### config.mk
export PLATFORM = asap7
export DESIGN_NAME = mem_port_arbiter_flat
export DESIGN_NICKNAME = d
export VERILOG_FILES = /design/src/rtl/mem_port_arbiter_pkg.sv /design/src/rtl/mem_port_arbiter_if.sv /design/src/rtl/mem_port_arbiter_rr_arb2.sv /design/src/rtl/mem_port_arbiter.sv /design/src/flat_wrapper.sv
export SDC_FILE = /design/constraint.sdc
export NUM_CORES = 1
export LEC_CHECK = 0
export BUFFER_PORTS_ARGS = -buffer_cell BUFx2_ASAP7_75t_R
export CAP_MARGIN = 20
export CORE_ASPECT_RATIO = 1.75
export CORE_MARGIN = 3
export CORE_UTILIZATION = 48
export CORNER = WC
export DETAILED_ROUTE_END_ITERATION = 6
export PLACE_DENSITY_LB_ADDON = 0.25
export SETUP_SLACK_MARGIN = 5.0
export SLEW_MARGIN = 0
export SYNTH_ARGS = -nofsm -noshare
export SYNTH_HDL_FRONTEND = slang
export SYNTH_HIERARCHICAL = 1
export SYNTH_MINIMUM_KEEP_SIZE = 0
export SYNTH_SLANG_ARGS = --single-unit
export TNS_END_PERCENT = 20
### constraint.sdc
# times in ps, capacitances in fF
create_clock -name clk -period 680 [get_ports clk]
set_input_delay 102 -clock clk [delete_from_list [all_inputs] [get_ports clk]]
set_output_delay 102 -clock clk [all_outputs]
set_load 2 [all_outputs]
### src/rtl/mem_port_arbiter_pkg.sv
// rtl/mem_port_arbiter_pkg.sv - Shared types and constants for the memory port arbiter.
package mem_port_arbiter_pkg;

    localparam logic PORT_FETCH = 1'b0;
    localparam logic PORT_DATA  = 1'b1;

    typedef enum logic {
        UNLOCKED = 1'b0,
        LOCKED   = 1'b1
    } lock_state_e;

    // Follows each read grant down the two-stage return pipeline.
    typedef struct packed {
        logic valid;
        logic port;
        logic in_range;
    } rd_tag_t;

    localparam rd_tag_t RD_TAG_NONE = '{valid: 1'b0, port: 1'b0, in_range: 1'b0};

endpackage

### src/rtl/mem_port_arbiter_if.sv
// rtl/mem_port_arbiter_if.sv - Fetch port, load/store port and memory-side signals of the arbiter.
interface mem_port_arbiter_if #(
    parameter int ADDR_W = 12,
    parameter int DATA_W = 32
);
    logic              req0;
    logic [ADDR_W-1:0] addr0;
    logic              gnt0;
    logic              rvalid0;
    logic [DATA_W-1:0] rdata0;

    logic              req1;
    logic              we1;
    logic              lock1;
    logic [ADDR_W-1:0] addr1;
    logic [DATA_W-1:0] wdata1;
    logic              gnt1;
    logic              rvalid1;
    logic [DATA_W-1:0] rdata1;

    logic              lock_abort;

    logic              mem_en;
    logic              mem_we;
    logic [ADDR_W-1:0] mem_addr;
    logic [DATA_W-1:0] mem_wdata;
    logic [DATA_W-1:0] mem_rdata;

    modport master (
        output req0, addr0, req1, we1, lock1, addr1, wdata1, mem_rdata,
        input  gnt0, rvalid0, rdata0, gnt1, rvalid1, rdata1, lock_abort,
        input  mem_en, mem_we, mem_addr, mem_wdata
    );

    modport slave (
        input  req0, addr0, req1, we1, lock1, addr1, wdata1, mem_rdata,
        output gnt0, rvalid0, rdata0, gnt1, rvalid1, rdata1, lock_abort,
        output mem_en, mem_we, mem_addr, mem_wdata
    );
endinterface

### src/rtl/mem_port_arbiter_rr_arb2.sv
// rtl/mem_port_arbiter_rr_arb2.sv - Two-requester round-robin picker with a forceable last pointer.
module mem_port_arbiter_rr_arb2 (
    input  logic       clk,
    input  logic       rst,
    input  logic [1:0] elig,
    input  logic       force_last1,
    output logic       win_valid,
    output logic       win_port
);
    logic last;

    always_comb begin
        win_valid = |elig;
        if (&elig) begin
            win_port = ~last;
        end else begin
            win_port = elig[1];
        end
    end

    // Forcing last to port 1 hands the next tie to port 0.
    always_ff @(posedge clk or posedge rst) begin
        if (rst) begin
            last <= 1'b1;
        end else if (force_last1) begin
            last <= 1'b1;
        end else if (win_valid) begin
            last <= win_port;
        end
    end
endmodule

### src/rtl/mem_port_arbiter.sv
// rtl/mem_port_arbiter.sv - Shares one synchronous memory between fetch and load/store ports.
module mem_port_arbiter
    import mem_port_arbiter_pkg::*;
#(
    parameter int ADDR_W    = 12,
    parameter int DATA_W    = 32,
    parameter int MEM_DEPTH = 32,
    parameter int LOCK_MAX  = 8
) (
    input logic               clk,
    input logic               rst,
    mem_port_arbiter_if.slave bus
);
    localparam int CNT_W = $clog2(LOCK_MAX + 1);
    localparam logic [ADDR_W:0] DEPTH_L = (ADDR_W + 1)'(MEM_DEPTH);

    lock_state_e       lock_state;
    logic [CNT_W-1:0]  lock_cnt;
    rd_tag_t           tag_a;
    rd_tag_t           tag_b;

    logic [1:0]        elig;
    logic              win_valid;
    logic              win_port;
    logic [ADDR_W-1:0] win_addr;
    logic              win_we;
    logic              win_in_range;
    logic              locked;
    logic              lock_take;
    logic              lock_release;
    logic              lock_expire;
    logic [DATA_W-1:0] ret_data;

    assign locked  = (lock_state == LOCKED);
    // A port whose grant is high cannot win again, so a slow req drop never double-issues.
    assign elig[0] = bus.req0 && !bus.gnt0 && !locked;
    assign elig[1] = bus.req1 && !bus.gnt1;

    mem_port_arbiter_rr_arb2 u_arb (
        .clk         (clk),
        .rst         (rst),
        .elig        (elig),
        .force_last1 (lock_expire),
        .win_valid   (win_valid),
        .win_port    (win_port)
    );

    always_comb begin
        win_addr     = win_port ? bus.addr1 : bus.addr0;
        win_we       = win_port && bus.we1;
        win_in_range = ({1'b0, win_addr} < DEPTH_L);
        lock_take    = !locked && win_valid && win_port && bus.lock1;
        lock_release = locked && win_valid && win_port && !bus.lock1;
        lock_expire  = locked && !lock_release && (lock_cnt == CNT_W'(LOCK_MAX - 1));
        ret_data     = tag_b.in_range ? bus.mem_rdata : '0;
    end

    always_ff @(posedge clk or posedge rst) begin
        if (rst) begin
            lock_state     <= UNLOCKED;
            lock_cnt       <= '0;
            bus.lock_abort <= 1'b0;
        end else begin
            bus.lock_abort <= lock_expire;
            if (lock_take) begin
                lock_state <= LOCKED;
                lock_cnt   <= '0;
            end else if (locked) begin
                lock_cnt <= lock_cnt + 1'b1;
                if (lock_release || lock_expire) begin
                    lock_state <= UNLOCKED;
                end
            end
        end
    end

    always_ff @(posedge clk or posedge rst) begin
        if (rst) begin
            bus.gnt0      <= 1'b0;
            bus.gnt1      <= 1'b0;
            bus.mem_en    <= 1'b0;
            bus.mem_we    <= 1'b0;
            bus.mem_addr  <= '0;
            bus.mem_wdata <= '0;
            bus.rvalid0   <= 1'b0;
            bus.rvalid1   <= 1'b0;
            bus.rdata0    <= '0;
            bus.rdata1    <= '0;
            tag_a         <= RD_TAG_NONE;
            tag_b         <= RD_TAG_NONE;
        end else begin
            bus.gnt0   <= win_valid && (win_port == PORT_FETCH);
            bus.gnt1   <= win_valid && (win_port == PORT_DATA);
            bus.mem_en <= win_valid && win_in_range;
            bus.mem_we <= win_valid && win_we && win_in_range;
            if (win_valid) begin
                bus.mem_addr <= win_addr;
                if (win_port == PORT_DATA) begin
                    bus.mem_wdata <= bus.wdata1;
                end
            end
            // Out-of-range reads still return, with zero data.
            tag_a <= '{valid: win_valid && !win_we, port: win_port, in_range: win_in_range};
            tag_b <= tag_a;
            bus.rvalid0 <= tag_b.valid && (tag_b.port == PORT_FETCH);
            bus.rvalid1 <= tag_b.valid && (tag_b.port == PORT_DATA);
            if (tag_b.valid) begin
                if (tag_b.port == PORT_DATA) begin
                    bus.rdata1 <= ret_data;
                end else begin
                    bus.rdata0 <= ret_data;
                end
            end
        end
    end
endmodule

### src/flat_wrapper.sv
// flat-port wrapper written by rule: the top's interface ports become plain ports
module mem_port_arbiter_flat import mem_port_arbiter_pkg::*;
#(
    parameter int ADDR_W    = 12,
    parameter int DATA_W    = 32,
    parameter int MEM_DEPTH = 32,
    parameter int LOCK_MAX  = 8
)
  (clk, rst, bus_req0, bus_addr0, bus_req1, bus_we1, bus_lock1, bus_addr1, bus_wdata1, bus_mem_rdata, bus_gnt0, bus_rvalid0, bus_rdata0, bus_gnt1, bus_rvalid1, bus_rdata1, bus_lock_abort, bus_mem_en, bus_mem_we, bus_mem_addr, bus_mem_wdata);
  mem_port_arbiter_if #(.ADDR_W(ADDR_W), .DATA_W(DATA_W)) bus_i ();
  input logic clk;
  input logic rst;
  input wire logic [$bits(bus_i.req0)-1:0] bus_req0;
  input wire logic [$bits(bus_i.addr0)-1:0] bus_addr0;
  input wire logic [$bits(bus_i.req1)-1:0] bus_req1;
  input wire logic [$bits(bus_i.we1)-1:0] bus_we1;
  input wire logic [$bits(bus_i.lock1)-1:0] bus_lock1;
  input wire logic [$bits(bus_i.addr1)-1:0] bus_addr1;
  input wire logic [$bits(bus_i.wdata1)-1:0] bus_wdata1;
  input wire logic [$bits(bus_i.mem_rdata)-1:0] bus_mem_rdata;
  output wire logic [$bits(bus_i.gnt0)-1:0] bus_gnt0;
  output wire logic [$bits(bus_i.rvalid0)-1:0] bus_rvalid0;
  output wire logic [$bits(bus_i.rdata0)-1:0] bus_rdata0;
  output wire logic [$bits(bus_i.gnt1)-1:0] bus_gnt1;
  output wire logic [$bits(bus_i.rvalid1)-1:0] bus_rvalid1;
  output wire logic [$bits(bus_i.rdata1)-1:0] bus_rdata1;
  output wire logic [$bits(bus_i.lock_abort)-1:0] bus_lock_abort;
  output wire logic [$bits(bus_i.mem_en)-1:0] bus_mem_en;
  output wire logic [$bits(bus_i.mem_we)-1:0] bus_mem_we;
  output wire logic [$bits(bus_i.mem_addr)-1:0] bus_mem_addr;
  output wire logic [$bits(bus_i.mem_wdata)-1:0] bus_mem_wdata;
  assign bus_i.req0 = bus_req0;
  assign bus_i.addr0 = bus_addr0;
  assign bus_i.req1 = bus_req1;
  assign bus_i.we1 = bus_we1;
  assign bus_i.lock1 = bus_lock1;
  assign bus_i.addr1 = bus_addr1;
  assign bus_i.wdata1 = bus_wdata1;
  assign bus_i.mem_rdata = bus_mem_rdata;
  assign bus_gnt0 = bus_i.gnt0;
  assign bus_rvalid0 = bus_i.rvalid0;
  assign bus_rdata0 = bus_i.rdata0;
  assign bus_gnt1 = bus_i.gnt1;
  assign bus_rvalid1 = bus_i.rvalid1;
  assign bus_rdata1 = bus_i.rdata1;
  assign bus_lock_abort = bus_i.lock_abort;
  assign bus_mem_en = bus_i.mem_en;
  assign bus_mem_we = bus_i.mem_we;
  assign bus_mem_addr = bus_i.mem_addr;
  assign bus_mem_wdata = bus_i.mem_wdata;
  mem_port_arbiter #(.ADDR_W(ADDR_W), .DATA_W(DATA_W), .MEM_DEPTH(MEM_DEPTH), .LOCK_MAX(LOCK_MAX)) u_core (.clk(clk), .rst(rst), .bus(bus_i));
endmodule
==> flow_summary.json, run 1 <==
{
  "status": "finished, final reports clean",
  "ios": 209,
  "cts_buffers": 17,
  "synthAdderAreaFrac_pct": 0,
  "grt_usage_pct": 7.079,
  "yosysWarnings": 34,
  "postSynth.asyncResetShare_pct": 100.0,
  "fp-row-count": 65,
  "postCtsSetupBuffers": 0,
  "area_growth_pct": 31.09,
  "drc": 0,
  "place.gp.congestion": 0.5477,
  "initialDrtViolationCount": 127,
  "crit_type": "reg -> reg",
  "coreArea_um2": 178.2,
  "ant_nets": 0,
  "crit_end": "u_core/bus.mem_wdata[18]",
  "crit_arrival_ps": 633,
  "hold_class": "in -> reg",
  "grt_pass1_wl_um": 3398,
  "synth-compound-area-share_pct": 16.86,
  "setup_tns_ps": 0,
  "pwr-share-comb_pct": 33.3,
  "hold_slack_ps": 14.30,
  "vdd_ir_drop_max_mv": 2.515,
  "syn-mean-instance-area_um2": 0.1445,
  "synthCells": 607,
  "cp_max_fo": 30,
  "cts_sinks": 127,
  "yosysUniqueCellTypes": 31,
  "grt_max_degree": 79,
  "sw_frac_of_total_pct": 33.87,
  "seqPwrFrac_pct": 35.0,
  "rr_worst_depth": 7,
  "die_x_um": 16.22,
  "layout_setup_ws_ps": 135.9,
  "clk_latency_ps": 124,
  "maxCapViolCount": 0,
  "wire_per_inst_um": 2.136,
  "layoutNonFillerInstCount": 1075,
  "synth_common_cells": "INVx1 (171), DFFASRHQNx1 (127), OAI21x1 (67), OR3x1 (37), OA21x2 (35)",
  "start_util_pct": 49.21,
  "dp_slack_ps": 142.5,
  "critPathLaunch": "u_core/lock_state",
  "slew_viol_final": 0,
  "ys.flop_type": "DFFASRHQNx1",
  "cts_tree": "done",
  "synth.most_common_cell": "INVx1",
  "ys_ff_latch": 127,
  "setup_viol_count_final": 0,
  "slowest_delay_ps": 131,
  "crit_top_cell": "OA21x2",
  "avgViaCountPerCell": 5.875,
  "drt_wl_total_um": 2296,
  "min_period_over_period_pct": 80.01,
  "worstMarginPinSlew_ps": 258.1,
  "clk_path_buf_depth": 2,
  "p_per_area_nw_per_um2": 5137,
  "slew_headroom_pct": 19.34,
  "port_buffers": 208,
  "internal_power_uw": 389.3,
  "critPathSlowestCell": "DFFASRHQNx1",
  "cts-root-buf": "BUFx4",
  "first_pass_iters": 2,
  "yosysTopAreaCell": "DFFASRHQNx1",
  "dieArea_um2": 387.2,
  "clkTransAtPathRegs_ps": 21,
  "crit_chain": "AND3x1 > INVx1 > OA21x2 > NAND2x2 > BUFx3 > OR2x2 > OA21x2",
  "p_sw_uw": 200.0,
  "synth_xor_area_share_pct": 0.1829,
  "clock_power_share_pct": 31.8,
  "end_kind": "register",
  "grt_overflow": 0,
  "netlist_area_um2": 87.68,
  "r2r_start": "u_core/lock_state",
  "synth.area.top_cells": "DFFASRHQNx1 (55%), OAI21x1 (8.9%), INVx1 (8.5%)",
  "dp_hpwl_um": 1823,
  "finalHoldViolCount": 0,
  "nets": 1027,
  "diodes": 0,
  "fmax_mhz": 1838,
  "skew_ps": 9.453,
  "rsz0062_at_grt": "false",
  "p_leak_nw": 1244,
  "ys_seq_area_share_pct": 54.91,
  "synth-simple-area-share_pct": 15.26,
  "worstHoldStart": "bus_lock1",
  "synth_comb_area_leader": "compound AO/OA/AOI/OAI gates",
  "layout-drive-gt1-share_pct": 36.51,
  "reg2reg_setup_slack_ps": 136,
  "grt_pass1_vias": 5872,
  "dp.cells": 1041,
  "htree_levels": 4,
  "yosysTopAreaCellShare_pct": 54.91,
  "critical_path_required_ps": 769,
  "die_y_um": 23.88,
  "period_needed_ps": 544.1,
  "vias": 6316,
  "r2r-end": "u_core/bus.mem_wdata[18]",
  "cp-start-kind": "register",
  "power_uw": 590.5
}
-- stage by stage --
step	util, %	cell area [um2]
after global placement	61.39	109.4
final	64.52	114.9
after CTS	64.48	114.9
after detailed placement	61.39	109.4
after global routing	64.52	114.9
after floorplan	-	93.17
-- state kept, by name (all words and copies together) (netlist names) --
register	cells
u_core/bus.rvalid1	1
u_core/u_arb/last	1
u_core/bus.gnt0	1
u_core/bus.rdata1	32
u_core/bus.rdata0	32
u_core/bus.gnt1	1
u_core/lock_cnt	4
u_core/bus.lock_abort	1
u_core/tag_b	3
u_core/bus.mem_wdata	32
u_core/bus.mem_addr	12
u_core/bus.mem_en	1
u_core/bus.mem_we	1
u_core/bus.rvalid0	1
u_core/lock_state	1
u_core/tag_a	3
-- cell type report --
cell class / count / area, um2
inverters: 174 / 7.742
clock inverters: 6 / 0.4811
well taps: 130 / 3.791
fillers: 1012 / 63.22
clock buffers: 25 / 4.870
tie cells: 127 / 5.555
repair buffers: 218 / 16.04
multi-input cells: 268 / 28.33
flip-flops and latches: 127 / 48.14
-- cells in the final DEF (no fill, tap or decap), drive strengths merged --
cell type | synthesis | layout
AOI211 | 1 | 1
AO21 | 1 | 1
OA211 | 12 | 12
NOR2 | 5 | 5
DFFASRHQN | 127 | 127
XNOR2 | 1 | 1
OR3 | 37 | 37
BUF | 36 | 243
OA21 | 35 | 35
NAND2 | 13 | 13
OR2 | 35 | 35
OR4 | 34 | 34
OR5 | 1 | 1
AND2 | 3 | 3
OA31 | 1 | 1
INV | 174 | 180
TIEHI | 2 | 127
AND3 | 5 | 5
NOR3 | 4 | 4
AOI21 | 13 | 13
OAI21 | 67 | 67
-- cells by family (layout without fill, tap and decap cells) --
logic type | Yosys count | after routing
AO/OA/AOI/OAI | 130 | 130
buffers and inverters | 210 | 423
AND/OR/NAND/NOR | 137 | 137
XOR/XNOR | 1 | 1
other | 2 | 127
flip-flops | 127 | 127
-- metal layers --
metal | GRT usage [%] | wire length [um] | vias to the layer above | part of all wire [%]
M4 | 5.255 | 337 | 137 | 15
M6 | 0 | 0 | 0 | 0
M5 | 4.419 | 242 | 0 | 11
M7 | 0 | 0 | - | 0
M3 | 13.06 | 1021 | 388 | 44
M1 | - | - | 2404 | -
M2 | 12.42 | 696 | 3387 | 30
-- timing repair --
action,in CTS,in global routing
hold endpoints to repair,2,1
hold buffers,2,1
gates resized for setup,0,0
-- power groups by stage --
stage	registers [mW]	logic [mW]	clock network, mW
after detailed placement	0.210	0.199	0
after global placement	0.209	0.198	0
after floorplan	0.205	0.149	0
final	0.206	0.197	0.188
after global routing	0.209	0.209	0.196
after CTS	0.207	0.200	0.189
-- critical path: cells and delay by family (launching register included) --
family                 cells  cell delay (ps)
buffers and inverters      2               95
flip-flops                 1              131
AND/OR/NAND/NOR            3              172
AO/OA/AOI/OAI              2              103
-- worst min path at each step --
stage | to | depth (start not counted)
floorplan | u_core/tag_b[0] | 1
global placement | u_core/tag_b[0] | 1
detailed placement | u_core/tag_b[0] | 1
CTS | u_core/u_arb/last | 3
global route | u_core/lock_state | 3
finish | u_core/lock_state | 3
Note: power is estimated with default switching activity, not from simulation.
==> run 2: changes to the inputs <==
--- a/config.mk
+++ b/config.mk
@@ -9,7 +9,7 @@
 export CAP_MARGIN = 20
 export CORE_ASPECT_RATIO = 1.75
 export CORE_MARGIN = 3
-export CORE_UTILIZATION = 48
+export CORE_UTILIZATION = 53
 export CORNER = WC
 export DETAILED_ROUTE_END_ITERATION = 6
 export PLACE_DENSITY_LB_ADDON = 0.25
==> constraint.sdc (replaced) <==
# times in ps, capacitances in fF
create_clock -name clk -period 520 [get_ports clk]
set_input_delay 78 -clock clk [delete_from_list [all_inputs] [get_ports clk]]
set_output_delay 78 -clock clk [all_outputs]
set_load 2 [all_outputs]
==> run 2 against run 1 <==
Non-clock buffer count up 12. Die area is 6.5% lower. Clock-buffer cell count fell by 3. Clock power grew 28%. Register-to-register slack worse by 64 ps. Flip-flop and latch count did not move. First-iteration DRC count is 6.3% higher. Hold slack got worse by 9.9 ps. Critical path depth is the same. Critical endpoint is now u_core/bus.mem_en.
==> flow_summary.json, run 2 (synthesis results as in run 1) <==
{
  "cts_sinks": 127,
  "crit_family": "simple AND/OR/NAND/NOR gates",
  "slew_viol_final": 0,
  "die_y_um": 23.02,
  "clkTransAtPathRegs_ps": 22,
  "port_buffers": 208,
  "r2r-end": "u_core/bus.mem_en",
  "min_period_over_period_pct": 86.21,
  "grt_overflow": 0,
  "layout-drive-gt1-share_pct": 37.37,
  "cts_tree": "done",
  "hold_slack_ps": 4.396,
  "grt_pass1_vias": 6170,
  "avgViaCountPerCell": 6.017,
  "path_buf_inv": 2,
  "dp_hpwl_um": 1836,
  "rr_worst_depth": 7,
  "first_pass_iters": 4,
  "period_needed_ps": 448.3,
  "setup_viol_count_final": 0,
  "crit_chain": "AND3x1 > INVx1 > OA21x2 > BUFx6f > OR4x1 > OA31x2 > NOR3x2",
  "skew_ps": 8.164,
  "coreArea_um2": 161.8,
  "fmax_mhz": 2231,
  "hold_class": "in -> reg",
  "maxCapViolCount": 0,
  "initialDrtViolationCount": 135,
  "grt_pass1_wl_um": 3476,
  "start_util_pct": 54.19,
  "final_common_cell": "BUFx2",
  "fillers": 859,
  "end_kind": "register",
  "design_area_um2": 115.7,
  "slew_headroom_pct": 22.16,
  "clk_latency_ps": 122,
  "vias": 6510,
  "crit_type": "reg -> reg",
  "setup_tns_ps": 0,
  "grt_max_degree": 76,
  "clk_path_buf_depth": 2,
  "dieArea_um2": 361.9,
  "critical_path_required_ps": 604,
  "m4_length_um": 336,
  "slowest_delay_ps": 90,
  "cts-root-buf": "BUFx4",
  "final_cell_mix": "BUFx2 (224), INVx1 (170), DFFASRHQNx1 (127), TIEHIx1 (127), OAI21x1 (67)",
  "r2r_start": "u_core/bus.gnt0",
  "rsz0062_at_grt": "false",
  "cp.depth": 7,
  "reg2reg_setup_slack_ps": 72,
  "m3_length_um": 1142,
  "place.gp.congestion": 0.5536,
  "cp-start-kind": "register",
  "placed_area_um2": 109.5,
  "area_growth_pct": 31.91,
  "multi_input_area_um2": 28.33,
  "drc": 0,
  "crit_end": "u_core/bus.mem_en",
  "cp_max_fo": 31,
  "nets": 1039,
  "regArea_um2": 48.14,
  "htree_levels": 4,
  "fp-row-count": 62,
  "largestRegisters": "u_core/bus.mem_wdata: 32 flops, u_core/bus.rdata0: 32 flops, u_core/bus.rdata1: 32 flops",
  "critPathLaunch": "u_core/bus.gnt0",
  "vdd_ir_drop_max_mv": 4.065,
  "p_per_area_nw_per_um2": 6658,
  "critPathSlowestCell": "DFFASRHQNx1",
  "wirelength_m2_um": 639,
  "ios": 209,
  "p_leak_nw": 1255,
  "status": "finished, final reports clean",
  "worstMarginPinSlew_ps": 249.1,
  "diodes": 0,
  "die_x_um": 15.72,
  "drt_wl_total_um": 2335,
  "finalHoldViolCount": 0,
  "ant_nets": 0,
  "wire_per_inst_um": 2.158,
  "postCtsSetupBuffers": 0,
  "cts_buffers": 17,
  "crit_arrival_ps": 532,
  "grt_usage_pct": 7.659
}
-- run 2: cell types whose count changed in the layout (fill, tap and decap cells not counted), sizes merged --
cell	change
BUF	+9
INV	+4
-- run 2: worst register-to-register path: cells and delay by family (launching register included) --
family                 cells  stage delay, ps
AOI/OAI and AO/OA          2             110
buffers and inverters      2              63
and+or+nand+nor            3             147
DFF                        1              90
-- run 2: routing by layer --
metal,vias to the layer above,share of wire (%),global-route usage (%)
M7,-,0,0
M6,4,0,0
M5,4,9.3,4.535
M4,143,14,5.493
M3,409,49,15.32
M2,3522,27,12.46
M1,2428,-,-
-- run 2: cell type report --
| class | instances | share of cell area (%) |
|---|---|---|
| Tap cell | 124 | 3.126 |
| Clock buffer | 22 | 3.769 |
| Multi-Input combinational cell | 268 | 24.49 |
| Timing Repair Buffer | 230 | 14.72 |
| Tie cell | 127 | 4.803 |
| Inverter | 174 | 6.694 |
| Sequential cell | 127 | 41.62 |
| Clock inverter | 10 | 0.7689 |
-- run 2: where the power goes --
part	switching (mW)	total (mW)	leakage [nW]	internal [mW]
sequential	0.0241	0.268	273	0.244
combinational	0.149	0.262	877	0.112
clock	0.0958	0.240	104	0.144
total	0.269	0.770	1250	0.500
-- run 2: how the worst min path moves through the flow --
| stage | endpoint | slack [ps] | startpoint | depth (start not counted) |
|---|---|---|---|---|
| final | u_core/bus.rdata1[13] | 4 | bus_mem_rdata[13] | 4 |
| after CTS | u_core/bus.rdata1[6] | 0.7 | bus_mem_rdata[6] | 4 |
| after detailed placement | u_core/tag_b[1] | 68 | u_core/tag_a[1] | 1 |
| after global routing | u_core/bus.rdata1[7] | 0.8 | bus_mem_rdata[7] | 4 |
| after floorplan | u_core/u_arb/last | 48 | rst | 1 |
| after global placement | u_core/tag_b[2] | 67 | u_core/tag_a[2] | 1 |
-- run 2: metrics by stage --
stage / worst slack (ps) / instances / total power [mW] / utilization [%]
floorplan: 79.36 / 732 / 0.4630 / -
global placement: 73.22 / 1038 / 0.5328 / 67.70
detailed placement: 70.98 / 1038 / 0.5365 / 67.70
CTS: 73.95 / 1075 / 0.7759 / 71.17
global route: 62.48 / 1082 / 0.7977 / 71.48
finish: 71.70 / 1082 / 0.7701 / 71.48
-- run 2: what timing repair did --
action                                 4_1_cts  5_1_grt
gates resized for setup                      0        0
endpoints found under the hold margin        4        9
hold buffers                                 5        7
==> run 3: changes to the inputs <==
--- a/config.mk
+++ b/config.mk
@@ -8,11 +8,12 @@
 export BUFFER_PORTS_ARGS = -buffer_cell BUFx2_ASAP7_75t_R
 export CAP_MARGIN = 20
 export CORE_ASPECT_RATIO = 1.75
-export CORE_MARGIN = 3
+export CORE_MARGIN = 1.5
 export CORE_UTILIZATION = 53
 export CORNER = WC
 export DETAILED_ROUTE_END_ITERATION = 6
 export PLACE_DENSITY_LB_ADDON = 0.25
+export RECOVER_POWER = 25
 export SETUP_SLACK_MARGIN = 5.0
 export SLEW_MARGIN = 0
 export SYNTH_ARGS = -nofsm -noshare
==> run 3 against run 2 <==
Critical path type unchanged. Wire length down 16%. Combinational power down 2%. Core utilization down 0.45 points. Clock power fell by 3%. Clock skew is 0.48 ps lower. Setup slack got worse by 11 ps. Final cell count fell by 0.74%. Register-to-register slack got worse by 11 ps. Critical endpoint is now u_core/bus.mem_addr[2]. The flow now finishes with violations (max-slew violations). Critical path depth is the same. Flip-flop and latch count did not move.
==> flow_summary.json, run 3 (synthesis results as in run 1) <==
{
  "r2r_start": "u_core/bus.gnt0",
  "cts_buffers": 17,
  "pwr-share-comb_pct": 34.0,
  "fp-row-count": 62,
  "fmax_mhz": 2177,
  "clock_power_share_pct": 30.6,
  "nets": 1033,
  "die_x_um": 12.72,
  "period_needed_ps": 459.4,
  "drt_wl_total_um": 1966,
  "dieArea_um2": 254.7,
  "layoutNonFillerInstCount": 1074,
  "status": "finished with violations",
  "diodes": 0,
  "skew_ps": 7.688,
  "rr_worst_depth": 7,
  "ctsHoldBuffers": 5,
  "port_buffers": 208,
  "finalHoldViolCount": 0,
  "reg2reg_setup_slack_ps": 61,
  "slew_viol_final": 80,
  "hold_depth": 4,
  "critical_path_required_ps": 604,
  "start_util_pct": 54.19,
  "p_leak_nw": 1244,
  "cts_tree": "done",
  "worstHoldStart": "bus_mem_rdata[15]",
  "worstMarginPinSlew_ps": 529.2,
  "grt_max_degree": 80,
  "htree_levels": 4,
  "rsz0062_at_grt": "false",
  "ant_nets": 0,
  "dp.cells": 1038,
  "wire_per_inst_um": 1.831,
  "place.gp.congestion": 0.5660,
  "maxCapViolCount": 0,
  "setup_viol_count_final": 0,
  "p_sw_uw": 259.5,
  "setup_tns_ps": 0,
  "final_common_cell": "BUFx2",
  "holdPathEnd": "u_core/bus.rdata1[15]",
  "grt_pass1_wl_um": 3112,
  "hold_slack_ps": 5.645,
  "layout-drive-gt1-share_pct": 36.84,
  "hold_class": "in -> reg",
  "min_period_over_period_pct": 88.34,
  "m4_length_um": 175,
  "first_pass_iters": 3,
  "internal_power_uw": 496.8,
  "grt_pass1_vias": 6038,
  "crit_type": "reg -> reg",
  "p_per_area_nw_per_um2": 6591,
  "crit_arrival_ps": 543,
  "r2r-end": "u_core/bus.mem_addr[2]",
  "cp_max_fo": 23,
  "clk_path_buf_depth": 2,
  "slew_headroom_pct": -65.38,
  "final_cell_mix": "BUFx2 (220), INVx1 (170), DFFASRHQNx1 (127), TIEHIx1 (127), OAI21x1 (67)",
  "m3_length_um": 1048,
  "initialDrtViolationCount": 154,
  "clkTransAtPathRegs_ps": 22,
  "ios": 209,
  "coreArea_um2": 161.8,
  "dp_hpwl_um": 1513,
  "area_growth_pct": 31.08,
  "largestRegisters": "u_core/bus.mem_wdata: 32 flops, u_core/bus.rdata0: 32 flops, u_core/bus.rdata1: 32 flops",
  "die_y_um": 20.02,
  "avgViaCountPerCell": 5.909,
  "vdd_ir_drop_max_mv": 3.847,
  "sw_frac_of_total_pct": 34.26,
  "end_kind": "register",
  "cts-root-buf": "BUFx4",
  "wirelength_m2_um": 617,
  "cts_resized": 0,
  "postCtsSetupBuffers": 0,
  "cts_sinks": 127,
  "clk_latency_ps": 121,
  "violations": "max-slew violations",
  "grt_usage_pct": 9.371,
  "seqPwrFrac_pct": 35.5,
  "grt_overflow": 0,
  "vias": 6346,
  "drc": 0,
  "cp-start-kind": "register"
}
run 3: cell types whose count changed in the layout (fill, tap and decap cells not counted), sizes merged:
cell	previous run	this run
INV	184	181
BUF	252	247
run 3: worst max path at each step:
stage | startpoint | end | slack, ps | cells past startpoint
3_3_place_gp | bus_req0 | u_core/bus.mem_addr[3] | 71 | 8
6_report | u_core/bus.gnt0 | u_core/bus.mem_addr[2] | 61 | 7
4_1_cts | u_core/bus.gnt0 | u_core/bus.mem_addr[6] | 63 | 7
5_1_grt | u_core/bus.gnt0 | u_core/bus.mem_addr[9] | 45 | 7
2_1_floorplan | u_core/lock_state | u_core/bus.mem_en | 79 | 8
3_5_place_dp | bus_req0 | u_core/bus.mem_addr[9] | 64 | 8
run 3: cell type report:
cell class | count | area, um2
clock buffers | 23 | 4.403
clock inverters | 7 | 0.6124
inverters | 174 | 7.698
tie cells | 127 | 5.555
flip-flops and latches | 127 | 48.14
repair buffers | 224 | 16.58
well taps | 124 | 3.616
fillers | 864 | 46.87
multi-input cells | 268 | 28.33
run 3: per-layer routing:
metal  track usage (%)  part of all wire, %  vias to the layer above
M3               20.37                   53                      416
M6                   0                    0                        0
M7                   0                    0                        -
M1                   -                    -                     2414
M2               17.94                   31                     3381
M5               3.855                  6.3                        0
M4               3.531                  8.9                      135
run 3: critical path, cell delays in order (launching register included):
cell         delay, ps
DFFASRHQNx1         97
AND3x1              42
INVx1               16
OA21x2              60
BUFx2               99
NAND2x1             25
OA211x2             58
AOI21x1             19
run 3: metrics by stage:
stage,worst slack [ps],power (mW),util (%),cell area [um2]
CTS,63.27,0.7625,71.02,114.9
finish,60.65,0.7576,71.03,114.9
global placement,71.11,0.5279,67.70,109.5
detailed placement,64.26,0.5307,67.70,109.5
floorplan,79.36,0.4630,-,93.17
global route,44.77,0.7838,71.03,114.9
run 3: power by group through the flow:
stage | clock (mW) | combinational [mW] | sequential (mW)
6_report | 0.232 | 0.257 | 0.269
5_1_grt | 0.241 | 0.271 | 0.271
4_1_cts | 0.234 | 0.260 | 0.269
3_5_place_dp | 0 | 0.259 | 0.272
3_3_place_gp | 0 | 0.256 | 0.272
2_1_floorplan | 0 | 0.195 | 0.268
